File: config.mk
export PLATFORM = asap7
export DESIGN_NAME = mux_arbiter_flat
export DESIGN_NICKNAME = d
export VERILOG_FILES = /design/src/rtl/mux_arbiter_pkg.sv /design/src/rtl/mux_arbiter_if.sv /design/src/rtl/mux2_w.sv /design/src/rtl/mux_arbiter.sv /design/src/flat_wrapper.sv
export SDC_FILE = /design/constraint.sdc
export NUM_CORES = 1
export LEC_CHECK = 0
export BUFFER_PORTS_ARGS = -buffer_cell BUFx3_ASAP7_75t_R
export CELL_PAD_IN_SITES_DETAIL_PLACEMENT = 2
export CELL_PAD_IN_SITES_GLOBAL_PLACEMENT = 2
export CORE_MARGIN = 1
export CORE_UTILIZATION = 31
export CORNER = WC
export CTS_CLUSTER_SIZE = 10
export DETAILED_ROUTE_END_ITERATION = 8
export PLACE_DENSITY_LB_ADDON = 0.1
export SYNTH_ARGS = -nofsm -noshare
export SYNTH_HDL_FRONTEND = slang
export SYNTH_SLANG_ARGS = --single-unit
File: constraint.sdc
# times in ps, capacitances in fF
create_clock -name clk -period 410 [get_ports clk]
set_input_delay 82 -clock clk [delete_from_list [all_inputs] [get_ports clk]]
set_output_delay 82 -clock clk [all_outputs]
set_load 2 [all_outputs]
File: src/rtl/mux_arbiter_pkg.sv
// rtl/mux_arbiter_pkg.sv - shared state and side encodings for the two-way arbiter
package mux_arbiter_pkg;

   // FSM state encoding
   localparam logic [1:0] ST_IDLE    = 2'd0;
   localparam logic [1:0] ST_GRANT_A = 2'd1;
   localparam logic [1:0] ST_GRANT_B = 2'd2;

   // Requester side encoding, also the mux select value
   localparam logic SIDE_A = 1'b0;
   localparam logic SIDE_B = 1'b1;

   // Grant state that serves the given side
   function automatic logic [1:0] grant_state(input logic side);
      return (side == SIDE_B) ? ST_GRANT_B : ST_GRANT_A;
   endfunction

endpackage

File: src/rtl/mux_arbiter_if.sv
// rtl/mux_arbiter_if.sv - requester, output and select signals of the arbiter
interface mux_arbiter_if #(
   parameter int WIDTH = 8
) ();

   logic             req_a;
   logic [WIDTH-1:0] data_a;
   logic             ack_a;
   logic             req_b;
   logic [WIDTH-1:0] data_b;
   logic             ack_b;
   logic [WIDTH-1:0] y;
   logic             y_valid;
   logic             y_ready;
   logic             sel;

   // Requesters and downstream consumer
   modport master (
      output req_a, data_a, req_b, data_b, y_ready,
      input  ack_a, ack_b, y, y_valid, sel
   );

   // Arbiter
   modport slave (
      input  req_a, data_a, req_b, data_b, y_ready,
      output ack_a, ack_b, y, y_valid, sel
   );

endinterface

File: src/rtl/mux2_w.sv
// rtl/mux2_w.sv - WIDTH-bit 2:1 data mux
module mux2_w #(
   parameter int WIDTH = 8
) (
   input  logic             s,
   input  logic [WIDTH-1:0] a,
   input  logic [WIDTH-1:0] b,
   output logic [WIDTH-1:0] y
);

   assign y = s ? b : a;

endmodule

File: src/rtl/mux_arbiter.sv
// rtl/mux_arbiter.sv - two-requester round-robin arbiter with hold limit and registered output
module mux_arbiter
   import mux_arbiter_pkg::*;
#(
   parameter int WIDTH    = 8,
   parameter int MAX_HOLD = 4
) (
   input logic          clk,
   input logic          rst_n,
   mux_arbiter_if.slave bus
);

   localparam logic [4:0] HOLD = 5'(MAX_HOLD);

   logic [1:0]       state, state_nxt;
   logic             last, last_nxt;
   logic [3:0]       cnt, cnt_nxt;
   logic [4:0]       cnt_inc;
   logic [WIDTH-1:0] y_q;
   logic [WIDTH-1:0] mux_y;
   logic             y_valid_q;
   logic             sel;
   logic             granted;
   logic             own_req;
   logic             other_req;
   logic             other_side;
   logic             idle_pick;
   logic             can_accept;
   logic             accept;

   assign sel        = (state == ST_GRANT_B);
   assign granted    = (state == ST_GRANT_A) || (state == ST_GRANT_B);
   assign own_req    = sel ? bus.req_b : bus.req_a;
   assign other_req  = sel ? bus.req_a : bus.req_b;
   assign other_side = sel ? SIDE_A : SIDE_B;
   // On a tie the side that was not served last wins
   assign idle_pick  = (bus.req_a && bus.req_b) ? ~last : bus.req_b;
   // The output slot is free when empty or being drained this cycle
   assign can_accept = !y_valid_q || bus.y_ready;
   assign accept     = granted && own_req && can_accept;
   assign cnt_inc    = {1'b0, cnt} + 5'd1;

   assign bus.ack_a   = accept && (state == ST_GRANT_A);
   assign bus.ack_b   = accept && (state == ST_GRANT_B);
   assign bus.sel     = sel;
   assign bus.y       = y_q;
   assign bus.y_valid = y_valid_q;

   mux2_w #(.WIDTH(WIDTH)) u_mux (
      .s (sel),
      .a (bus.data_a),
      .b (bus.data_b),
      .y (mux_y)
   );

   // Grant selection, hand-over on drop or hold limit, beat counting
   always_comb begin
      state_nxt = state;
      last_nxt  = last;
      cnt_nxt   = cnt;
      case (state)
         ST_IDLE: begin
            if (bus.req_a || bus.req_b) begin
               state_nxt = grant_state(idle_pick);
               last_nxt  = idle_pick;
               cnt_nxt   = 4'd0;
            end
         end
         ST_GRANT_A, ST_GRANT_B: begin
            if (!own_req) begin
               if (other_req) begin
                  state_nxt = grant_state(other_side);
                  last_nxt  = other_side;
                  cnt_nxt   = 4'd0;
               end else begin
                  state_nxt = ST_IDLE;
               end
            end else if (accept) begin
               // Once the limit is reached a waiting requester takes over;
               // with nobody waiting the count parks at the limit
               if ((cnt_inc >= HOLD) && other_req) begin
                  state_nxt = grant_state(other_side);
                  last_nxt  = other_side;
                  cnt_nxt   = 4'd0;
               end else if (cnt_inc >= HOLD) begin
                  cnt_nxt = HOLD[3:0];
               end else begin
                  cnt_nxt = cnt_inc[3:0];
               end
            end
         end
         default: state_nxt = ST_IDLE;
      endcase
   end

   // Arbitration state registers
   always_ff @(posedge clk or negedge rst_n) begin
      if (!rst_n) begin
         state <= ST_IDLE;
         last  <= SIDE_B;
         cnt   <= 4'd0;
      end else begin
         state <= state_nxt;
         last  <= last_nxt;
         cnt   <= cnt_nxt;
      end
   end

   // Output register: load on accept, empty when drained without refill
   always_ff @(posedge clk or negedge rst_n) begin
      if (!rst_n) begin
         y_q       <= '0;
         y_valid_q <= 1'b0;
      end else if (accept) begin
         y_q       <= mux_y;
         y_valid_q <= 1'b1;
      end else if (bus.y_ready) begin
         y_valid_q <= 1'b0;
      end
   end

endmodule

File: src/flat_wrapper.sv
// flat-port wrapper written by rule: the top's interface ports become plain ports
module mux_arbiter_flat import mux_arbiter_pkg::*;
#(
   parameter int WIDTH    = 8,
   parameter int MAX_HOLD = 4
)
  (clk, rst_n, bus_req_a, bus_data_a, bus_req_b, bus_data_b, bus_y_ready, bus_ack_a, bus_ack_b, bus_y, bus_y_valid, bus_sel);
  mux_arbiter_if #(.WIDTH(WIDTH)) bus_i ();
  input logic clk;
  input logic rst_n;
  input wire logic [$bits(bus_i.req_a)-1:0] bus_req_a;
  input wire logic [$bits(bus_i.data_a)-1:0] bus_data_a;
  input wire logic [$bits(bus_i.req_b)-1:0] bus_req_b;
  input wire logic [$bits(bus_i.data_b)-1:0] bus_data_b;
  input wire logic [$bits(bus_i.y_ready)-1:0] bus_y_ready;
  output wire logic [$bits(bus_i.ack_a)-1:0] bus_ack_a;
  output wire logic [$bits(bus_i.ack_b)-1:0] bus_ack_b;
  output wire logic [$bits(bus_i.y)-1:0] bus_y;
  output wire logic [$bits(bus_i.y_valid)-1:0] bus_y_valid;
  output wire logic [$bits(bus_i.sel)-1:0] bus_sel;
  assign bus_i.req_a = bus_req_a;
  assign bus_i.data_a = bus_data_a;
  assign bus_i.req_b = bus_req_b;
  assign bus_i.data_b = bus_data_b;
  assign bus_i.y_ready = bus_y_ready;
  assign bus_ack_a = bus_i.ack_a;
  assign bus_ack_b = bus_i.ack_b;
  assign bus_y = bus_i.y;
  assign bus_y_valid = bus_i.y_valid;
  assign bus_sel = bus_i.sel;
  mux_arbiter #(.WIDTH(WIDTH), .MAX_HOLD(MAX_HOLD)) u_core (.clk(clk), .rst_n(rst_n), .bus(bus_i));
endmodule
==> summary.md, run 1 <==
| Metric | Value |
|---|---|
| Hold buffer count at CTS | 0 |
| Util after Layout | 45.49% |
| Highest Signal Layer | M5 |
| CTS Buffer Depth | 2 |
| Post-synthesis cell count | 105 |
| PortBufs | 32 |
| Final Slew Violations | 0 |
| CORE AREA | 42.34 sq um |
| Vias in the first global route | 1,254 |
| Total track usage | 6.171% |
| Endpoint type of the worst setup path | output port |
| #FFs+latches synth | 15 |
| Fill cells | 303 |
| WL M2 | 137 microns |
| WL/cell | 1.681 microns |
| Fraction of layout cells with a size suffix above 1 | 42.59% |
| Clock Tree Root | BUFx2 |
| Seq/Total Area, Yosys | 42.16% |
| Hold Violations, Final | 0 |
| Final worst path period share | 102.2% |
| Worst Path Class, Setup | flop to output port |
| Final wirelength | 353 microns |
| RePlAce Congestion | 0.4770 |
| Failing checks | setup timing |
| DR iter-0 viols | 15 |
| Dpl hpwl | 280.2 microns |
| Die Area | 73.87 sq um |
| CTS tree | done |
| Die width | 8.595 microns |
| Ys Warns | 1 |
| Avg Inst Size Synth | 0.1284 sq um |
| Leading area contributor after synthesis | DFFASRHQNx1 |
| Drt pass-1 iters | 3 |
| Via count | 1,138 |
| Max Cap Violations | 0 |
| Worst Slack Setup Final | -8.831 ps |
| VDD IR max | 1726 uV |
| M3 WL | 171 microns |
| Layout Nets | 184 |
| CP Launch Type | flop |
| Die Span Y | 8.595 microns |
| Post-Syn Area | 13.49 sq um |
| Area Overhead vs Synth | 42.82% |
| Status | finished with violations |
| Setup TNS | -8.831 ps |
| Slew of the pin with the lowest slew margin | 83.26 ps |
| Largest net degree at the start of global routing | 16 |
| Rel. slew slack | 73.98% |
| Top fanout value on the critical path | 4 |
| IO Count | 33 |
| Arrival time at the worst endpoint | 337 ps |
| N_diodes | 0 |
| H-tree levels | 1 |
| Number of vias per cell | 5.419 |
| Fmax | 2388 MHz |
| Required @ worst endpoint | 328 ps |
| Starting Density | 31.85% |
| Later-pin clock latency in the skew report | 67 ps |
| Post-layout min period | 418.8 ps |
| Hold Slack | 7.462 ps |
| RSZ-0062 raised after global routing | yes |
| Worst min path class | input pin to async pin |
| Post-route ant nets | 0 |
| Ranking of synthesized cells by area | DFFASRHQNx1, AO21x1, OA21x2 |
| Global-route wire length before repair | 589 microns |
| M4 WL | 20 microns |
| Overflow after GRT | 0 |
| Clk_skew | 8.011 ps |
| Total power divided by cell area | 11,780 nW/um^2 |
| Total CTS buffers | 3 |
| Post-synth top area share | 42.16% |
| Final setup viols | 1 |
| Leak Pwr | 190.3 nW |
| Clock slew at reported path FFs | 49 ps |
| Std cell rows | 24 |
| Clock sinks | 15 |
| DRC viols | 0 |
| Synth cell types | 24 |
## stage by stage
step	std cells	power (mW)	cell area, sq um	setup WS, ps
floorplan	119	0.1611	14.10	20.14
global placement	201	0.1928	18.37	41.81
detailed placement	201	0.1952	18.37	35.93
CTS	210	0.2286	19.25	-9.408
global route	210	0.2373	19.26	-22.74
finish	210	0.2269	19.26	-8.831
## kinds of logic (layout without fill, tap and decap cells)
kind of cell	after synthesis	after routing	share of synthesized area, %
compound gates	33	33	25.41
simple gates	34	34	22.92
fa+ha+maj	1	1	0.9730
buf+inv	21	64	8.216
flops	15	15	42.16
other cells	1	15	0.3243
## where the power goes
part	leakage (nW)	total (mW)	switching (mW)	internal, mW
combinational	147	0.133	0.0627	0.0705
clock	7.07	0.0257	0.0118	0.0139
sequential	36.6	0.0679	0.0125	0.0554
total	190	0.227	0.0870	0.140
## placed cells by master, fill, tap and decap left out, types with 2 or more instances in the layout
master and count:
AND2x2 2, AND3x1 10, AND3x2 2, AND4x1 2, AO21x1 14, BUFx2 10, BUFx3 35, DFFASRHQNx1 15
INVx1 16, INVx2 2, NAND2x1 9, NAND2x2 2, NOR2x1 3, OA21x2 12, OAI21x1 2, OR3x1 3
TIEHIx1 15
## layout make-up
class | instances | area [sq um] | share of cell area, %
Tap cell | 48 | 1.400 | 7.267
Tie cell | 15 | 0.6561 | 3.407
Sequential cell | 15 | 5.686 | 29.52
Multi-Input combinational cell | 68 | 6.707 | 34.82
Timing Repair Buffer | 42 | 3.572 | 18.55
Inverter | 18 | 0.8165 | 4.239
Clock buffer | 4 | 0.4228 | 2.195
## metal layers
metal | track usage (%) | up-vias
M1 | - | 451
M6 | 0 | 0
M5 | 3.276 | 0
M7 | 0 | -
M4 | 1.426 | 27
M3 | 12.45 | 50
M2 | 12.81 | 610
## synth_stat cells
cell type    count
AND2x2           2
AND3x1          10
AND3x2           2
AND4x1           2
AO21x1          14
AO221x1          1
AO22x1           1
AOI221x1         1
BUFx2            2
BUFx6f           1
DFFASRHQNx1     15
INVx1           16
INVx2            2
MAJx2            1
NAND2x1         10
NAND2x2          1
NOR2x1           3
OA211x2          1
OA21x2          12
OAI21x1          2
OAI22x1          1
OR2x2            1
OR3x1            3
TIEHIx1          1
## worst paths after layout
kind,slack [ps],end,from,depth (start not counted)
max in group asynchronous,352,u_core.last$_DFFE_PN1P_,rst_n,1
setup reg to reg,15,u_core.bus.y[7]$_DFFE_PN0P_,u_core.state[1]$_DFFE_PN0P_,7
min in group clk,68,u_core.bus.y[6]$_DFFE_PN0P_,bus_data_a[6],3
hold / removal,7,u_core.cnt[0]$_DFFE_PN0P_,rst_n,1
setup / recovery,-9,bus_ack_b,u_core.state[1]$_DFFE_PN0P_,5
hold reg to reg,103,u_core.bus.y[4]$_DFFE_PN0P_,u_core.bus.y[4]$_DFFE_PN0P_,2
## flip-flops by register name, indices dropped and copies added, names as in the netlist
name                count
u_core.bus.y            8
u_core.cnt              3
u_core.state            2
u_core.bus.y_valid      1
u_core.last             1
## worst max-delay path: stages (launching register included)
cell and delay, ps:
DFFASRHQNx1 109, BUFx3 38, AND3x2 51, OAI21x1 24, NOR2x1 18, BUFx3 30
## timing repair
item,in CTS,in global routing
gates resized for setup,2,1
pin swaps,1,0
endpoints found under the setup margin,2,3
setup buffers,5,0
Power figures use the tool's default switching activity.
==> run 2: changes to the inputs <==
- CELL_PAD_IN_SITES_DETAIL_PLACEMENT: 2 -> unset
- CELL_PAD_IN_SITES_GLOBAL_PLACEMENT: 2 -> unset
- CORE_UTILIZATION: 31 -> 51
- PLACE_DENSITY: unset -> 0.8
- PLACE_DENSITY_LB_ADDON: 0.1 -> unset
- SKIP_LAST_GASP: unset -> 1
==> summary.md, run 2 (synthesis results as in run 1) <==
| Metric | Value |
|---|---|
| Status | finished with violations |
| Failing checks | setup timing |
| Starting Density | 54.67% (+23 points) |
| CP Launch Type | flop |
| WL/cell | 1.525 microns (-9.3%) |
| Total track usage | 7.589% (+1.4 points) |
| Worst Path Class, Setup | flop to output port |
| RePlAce Congestion | 0.5085 (+6.6%) |
| Required @ worst endpoint | 328 ps (about the same) |
| Drt pass-1 iters | 2 (-1) |
| Max reg flops | 8 (unchanged) |
| RSZ-0062 raised after global routing | yes |
| Total power | 0.2344 mW (+3.3%) |
| Overflow after GRT | 0 (unchanged) |
| Total power divided by cell area | 12,050 nW/um^2 (+2.3%) |
| Commonest non-fill, non-tap cell in the layout | BUFx3 |
| Die Span Y | 7.142 microns (-17%) |
| Number of vias per cell | 5.955 (+9.9%) |
| M3 WL | 143 microns (-16%) |
| CTS Buffer Depth | 2 (unchanged) |
| H-tree levels | 1 (unchanged) |
| Std cell rows | 18 (-25%) |
| VDD IR max | 6833 uV (+300%) |
| Slew of the pin with the lowest slew margin | 87.26 ps (+4.002 ps) |
| DRC viols | 0 (unchanged) |
| IO Count | 33 (unchanged) |
| Dpl hpwl | 232.9 microns (-17%) |
| Final setup viols | 1 (unchanged) |
| Rel. slew slack | 72.73% (-1.3 points) |
| Post-Layout Cell Count | 202 (-3.8%) |
| Worst reg2reg setup slack | 21 ps (+5 ps) |
| Fmax | 2421 MHz (+1.4%) |
| Via count | 1,203 (+5.7%) |
| Fraction of layout cells with a size suffix above 1 | 43.37% (+0.78 points) |
| Clk_skew | 5.341 ps (-2.671 ps) |
| Vias in the first global route | 1,141 (-9.0%) |
| WL M2 | 103 microns (-25%) |
| Most frequent cells in the layout | BUFx3, INVx1, DFFASRHQNx1, TIEHIx1, AO21x1 |
| Global-route wire length before repair | 490 microns (-17%) |
| Largest net degree at the start of global routing | 17 (+1) |
| Reg-to-Reg Start | u_core.state[0]$_DFFE_PN0P_ |
| Die width | 7.142 microns (-17%) |
| Later-pin clock latency in the skew report | 64 ps (-3 ps) |
| Endpoint type of the worst setup path | output port |
| Post-layout min period | 413.0 ps (-5.793 ps) |
| CORE AREA | 24.67 sq um (-42%) |
| M4 WL | 36 microns (+80%) |
| Worst Slack Setup Final | -3.038 ps (+5.793 ps) |
| Leak Pwr | 201.7 nW (+6.0%) |
| Fin area | 19.45 sq um (+0.98%) |
| Worst min path class | input pin to async pin |
| PortBufs | 32 (unchanged) |
| Fill cells | 127 (-58%) |
| CP Launch Point | u_core.state[1]$_DFFE_PN0P_ |
| DR iter-0 viols | 18 (+3) |
| Final Slew Violations | 0 (unchanged) |
| Hold buffer count at CTS | 0 (unchanged) |
| Final wirelength | 308 microns (-13%) |
| Top fanout value on the critical path | 2 (-2) |
| Clock slew at reported path FFs | 44 ps (-5 ps) |
| Final worst path period share | 100.7% (-1.4 points) |
| CTS tree | done |
| Placed Instance Area | 18.04 sq um (-1.8%) |
| Hold Violations, Final | 0 (unchanged) |
| Max Cap Violations | 0 (unchanged) |
| Die Area | 51.01 sq um (-31%) |
| Placed cell count | 189 (-6.0%) |
| Arrival time at the worst endpoint | 331 ps (-6 ps) |
| Post-route ant nets | 0 (unchanged) |
| Clock sinks | 15 (unchanged) |
| Total CTS buffers | 3 (unchanged) |
| Layout Nets | 188 (+2.2%) |
| Area Overhead vs Synth | 44.22% |
| Clock Tree Root | BUFx2 |
| N_diodes | 0 (unchanged) |
[run 2: final timing paths]
check / endpoint / depth (start not counted)
setup / recovery: bus_ack_b / 5
hold / removal: u_core.state[0]$_DFFE_PN0P_ / 1
setup reg to reg: u_core.bus.y[4]$_DFFE_PN0P_ / 8
hold reg to reg: u_core.bus.y[2]$_DFFE_PN0P_ / 2
max in group asynchronous: u_core.last$_DFFE_PN1P_ / 1
min in group clk: u_core.bus.y[0]$_DFFE_PN0P_ / 3
[run 2: per-stage QoR]
step | worst slack (ps) | util [%] | hold WS (ps) | TNS, ps
2_1_floorplan | 20.14 | - | 39.16 | 0
3_3_place_gp | 43.09 | 73.11 | 89.41 | 0
3_5_place_dp | 36.06 | 73.11 | 90.04 | 0
4_1_cts | -0.7902 | 77.96 | 9.811 | -0.7902
5_1_grt | -14.05 | 78.84 | 6.225 | -18.12
6_report | -3.038 | 78.84 | 10.05 | -3.038
[run 2: power breakdown]
group	internal [mW]	switching, mW	total [mW]	leakage [nW]
clock network	0.0138	0.0112	0.0250	7.07
registers	0.0554	0.0116	0.0670	36.6
logic	0.0758	0.0664	0.142	158
[run 2: worst max-delay path, stage by stage, from the launching register on]
cell         delay (ps)
DFFASRHQNx1         108
BUFx3                40
AND3x4               37
OAI21x1              26
NOR2x1               20
BUFx3                36
[run 2: layer usage]
metal / vias to the layer above / share of wire [%] / track usage [%]
M6: 0 / 0 / 0
M3: 94 / 46 / 15.16
M4: 26 / 12 / 2.068
M2: 624 / 33 / 16.31
M1: 459 / - / -
M7: - / 0 / 0
M5: 0 / 7.8 / 3.719
[run 2: final cells by class]
type	instances	area (sq um)	share of cell area, %
sequential	15	5.686	29.24
tie	15	0.6561	3.373
timing repair buffer	46	3.951	20.31
inverter	18	0.8311	4.273
multi-input combinational	68	6.853	35.23
tap	36	1.050	5.397
clock buffer	4	0.4228	2.174
[run 2: what timing repair did]
action	in CTS	in global routing
setup buffers	7	2
endpoints found under the setup margin	1	2
pin swaps	1	1
hold endpoints to repair	0	0
resized for setup	4	2
==> run 3: changes to the inputs <==
- ABC_CLOCK_PERIOD_IN_PS: unset -> 400
- CORE_MARGIN: 1 -> unset
- clock period: 410 -> 400 ps (I/O delays scaled with it)
==> summary.md, run 3 (synthesis results as in run 1) <==
| Metric | Value |
|---|---|
| Status | finished with violations |
| Failing checks | setup timing |
| Number of vias per cell | 5.858 (-1.6%) |
| Rel. slew slack | 72.80% (about the same) |
| N_diodes | 0 (unchanged) |
| Area Overhead vs Synth | 43.79% |
| Fill cells | 114 (-10%) |
| CORE AREA | 24.67 sq um (unchanged) |
| Fraction of layout cells with a size suffix above 1 | 44.64% (+1.3 points) |
| Layout Nets | 190 (+1.1%) |
| Final wirelength | 299 microns (-2.9%) |
| Most frequent cells in the layout | BUFx3, BUFx2, INVx1 |
| Final worst path period share | 103.1% |
| Top fanout value on the critical path | 4 (+2) |
| IO Count | 33 (unchanged) |
| Std cell rows | 18 (unchanged) |
| WL M2 | 103 microns (unchanged) |
| Total CTS buffers | 3 (unchanged) |
| Largest net degree at the start of global routing | 16 (-1) |
| Hold Slack | 6.222 ps (-3.827 ps) |
| Slew of the pin with the lowest slew margin | 87.03 ps (-0.2315 ps) |
| Die Span Y | 7.142 microns (unchanged) |
| CP Launch Point | u_core.state[0]$_DFFE_PN0P_ |
| Via count | 1,195 (-0.67%) |
| Util after Layout | 78.61% (-0.24 points) |
| Arrival time at the worst endpoint | 332 ps (about the same) |
| Hold Violations, Final | 0 (unchanged) |
| Hold buffer count at CTS | 0 (unchanged) |
| Post-layout min period | 412.3 ps |
| Worst Path Class, Setup | flop to output port |
| Post-route ant nets | 0 (unchanged) |
| M3 WL | 141 microns (-1.4%) |
| VDD IR max | 6628 uV (-3.0%) |
| Max Cap Violations | 0 (unchanged) |
| Later-pin clock latency in the skew report | 65 ps (about the same) |
| Worst min path class | input pin to async pin |
| M4 WL | 31 microns (-14%) |
| Post-Layout Cell Count | 204 (+0.99%) |
| Worst reg2reg setup slack | 12 ps (-9 ps) |
| Die Area | 51.01 sq um (unchanged) |
| Required @ worst endpoint | 320 ps (-8 ps) |
| Total track usage | 7.333% (-0.26 points) |
| Reg-to-Reg Start | u_core.state[0]$_DFFE_PN0P_ |
| CTS tree | done |
| Critical Path End | bus_ack_b |
| Starting Density | 54.67% (unchanged) |
| DRC viols | 0 (unchanged) |
| Worst Slack Setup Final | -12.34 ps (-9.302 ps) |
| Endpoint type of the worst setup path | output port |
| CP Launch Type | flop |
| Clock Tree Root | BUFx2 |
| Placed cell count | 190 (+0.53%) |
| Leak Pwr | 197.2 nW (-2.2%) |
| RSZ-0062 raised after global routing | yes |
| Die width | 7.142 microns (unchanged) |
| CTS Buffer Depth | 2 (unchanged) |
| Global-route wire length before repair | 476 microns (-2.9%) |
| Overflow after GRT | 0 (unchanged) |
| Fmax | 2425 MHz |
| Clk_skew | 5.980 ps (+0.6393 ps) |
| Clock slew at reported path FFs | 44 ps (about the same) |
| PortBufs | 32 (unchanged) |
| R2R depth | 7 (-1) |
| Dpl hpwl | 226.4 microns (-2.8%) |
| H-tree levels | 1 (unchanged) |
| Crit Reg-Reg Endpoint | u_core.bus.y[1]$_DFFE_PN0P_ |
| WL/cell | 1.466 microns (-3.9%) |
| Total power | 0.2395 mW (+2.2%) |
| Max reg flops | 8 (unchanged) |
| Drt pass-1 iters | 2 (unchanged) |
| Final Slew Violations | 0 (unchanged) |
| Final setup viols | 2 (+1) |
| Total power divided by cell area | 12,350 nW/um^2 (+2.5%) |
| Commonest non-fill, non-tap cell in the layout | BUFx3 |
| Vias in the first global route | 1,106 (-3.1%) |
| Clock sinks | 15 (unchanged) |
| RePlAce Congestion | 0.4794 (-5.7%) |
| DR iter-0 viols | 19 (+1) |
run 3: stage by stage:
| stage | cell area (sq um) | setup slack (ps) | TNS (ps) |
|---|---|---|---|
| after floorplan | 14.10 | 12.14 | 0 |
| after CTS | 19.03 | -8.878 | -9.602 |
| after global routing | 19.39 | -22.95 | -36.26 |
| final | 19.39 | -12.34 | -15.83 |
| after detailed placement | 18.09 | 32.60 | 0 |
| after global placement | 18.09 | 33.34 | 0 |
run 3: area by class of cell:
type / instances / area, sq um / area share, %
Clock buffer: 4 / 0.4228 / 2.180
Tap cell: 36 / 1.050 / 5.414
Multi-Input combinational cell: 68 / 6.707 / 34.59
Inverter: 18 / 0.8165 / 4.211
Tie cell: 15 / 0.6561 / 3.383
Sequential cell: 15 / 5.686 / 29.32
Timing Repair Buffer: 48 / 4.053 / 20.90
run 3: worst min path at each step:
stage | startpoint | to | slack, ps
2_1_floorplan | rst_n | u_core.last$_DFFE_PN1P_ | 37
3_3_place_gp | rst_n | u_core.state[1]$_DFFE_PN0P_ | 87
3_5_place_dp | rst_n | u_core.state[1]$_DFFE_PN0P_ | 87
4_1_cts | rst_n | u_core.state[1]$_DFFE_PN0P_ | 6
5_1_grt | rst_n | u_core.state[1]$_DFFE_PN0P_ | 3
6_report | rst_n | u_core.state[1]$_DFFE_PN0P_ | 6
run 3: critical path, stage by stage (launching register included):
cell and delay, ps:
DFFASRHQNx1 119, INVx2 22, AND3x2 54, OAI21x1 23, NOR2x1 18, BUFx3 30
run 3: timing repair:
action,CTS,global route
endpoints found under the setup margin,2,3
pin swaps,1,1
setup buffers,5,5
resized for setup,4,0
run 3: metal layers:
| layer | share of wire [%] | track usage, % |
|---|---|---|
| M5 | 7.7 | 3.466 |
| M6 | 0 | 0 |
| M4 | 10 | 1.902 |
| M7 | 0 | 0 |
| M2 | 34 | 16.59 |
| M3 | 47 | 14.15 |
run 3: report_power, final:
part           leakage, nW  switching [mW]  internal [mW]
clock                 7.07          0.0114         0.0142
sequential            36.6          0.0128         0.0568
combinational          154          0.0661         0.0780
total                  197          0.0903          0.149
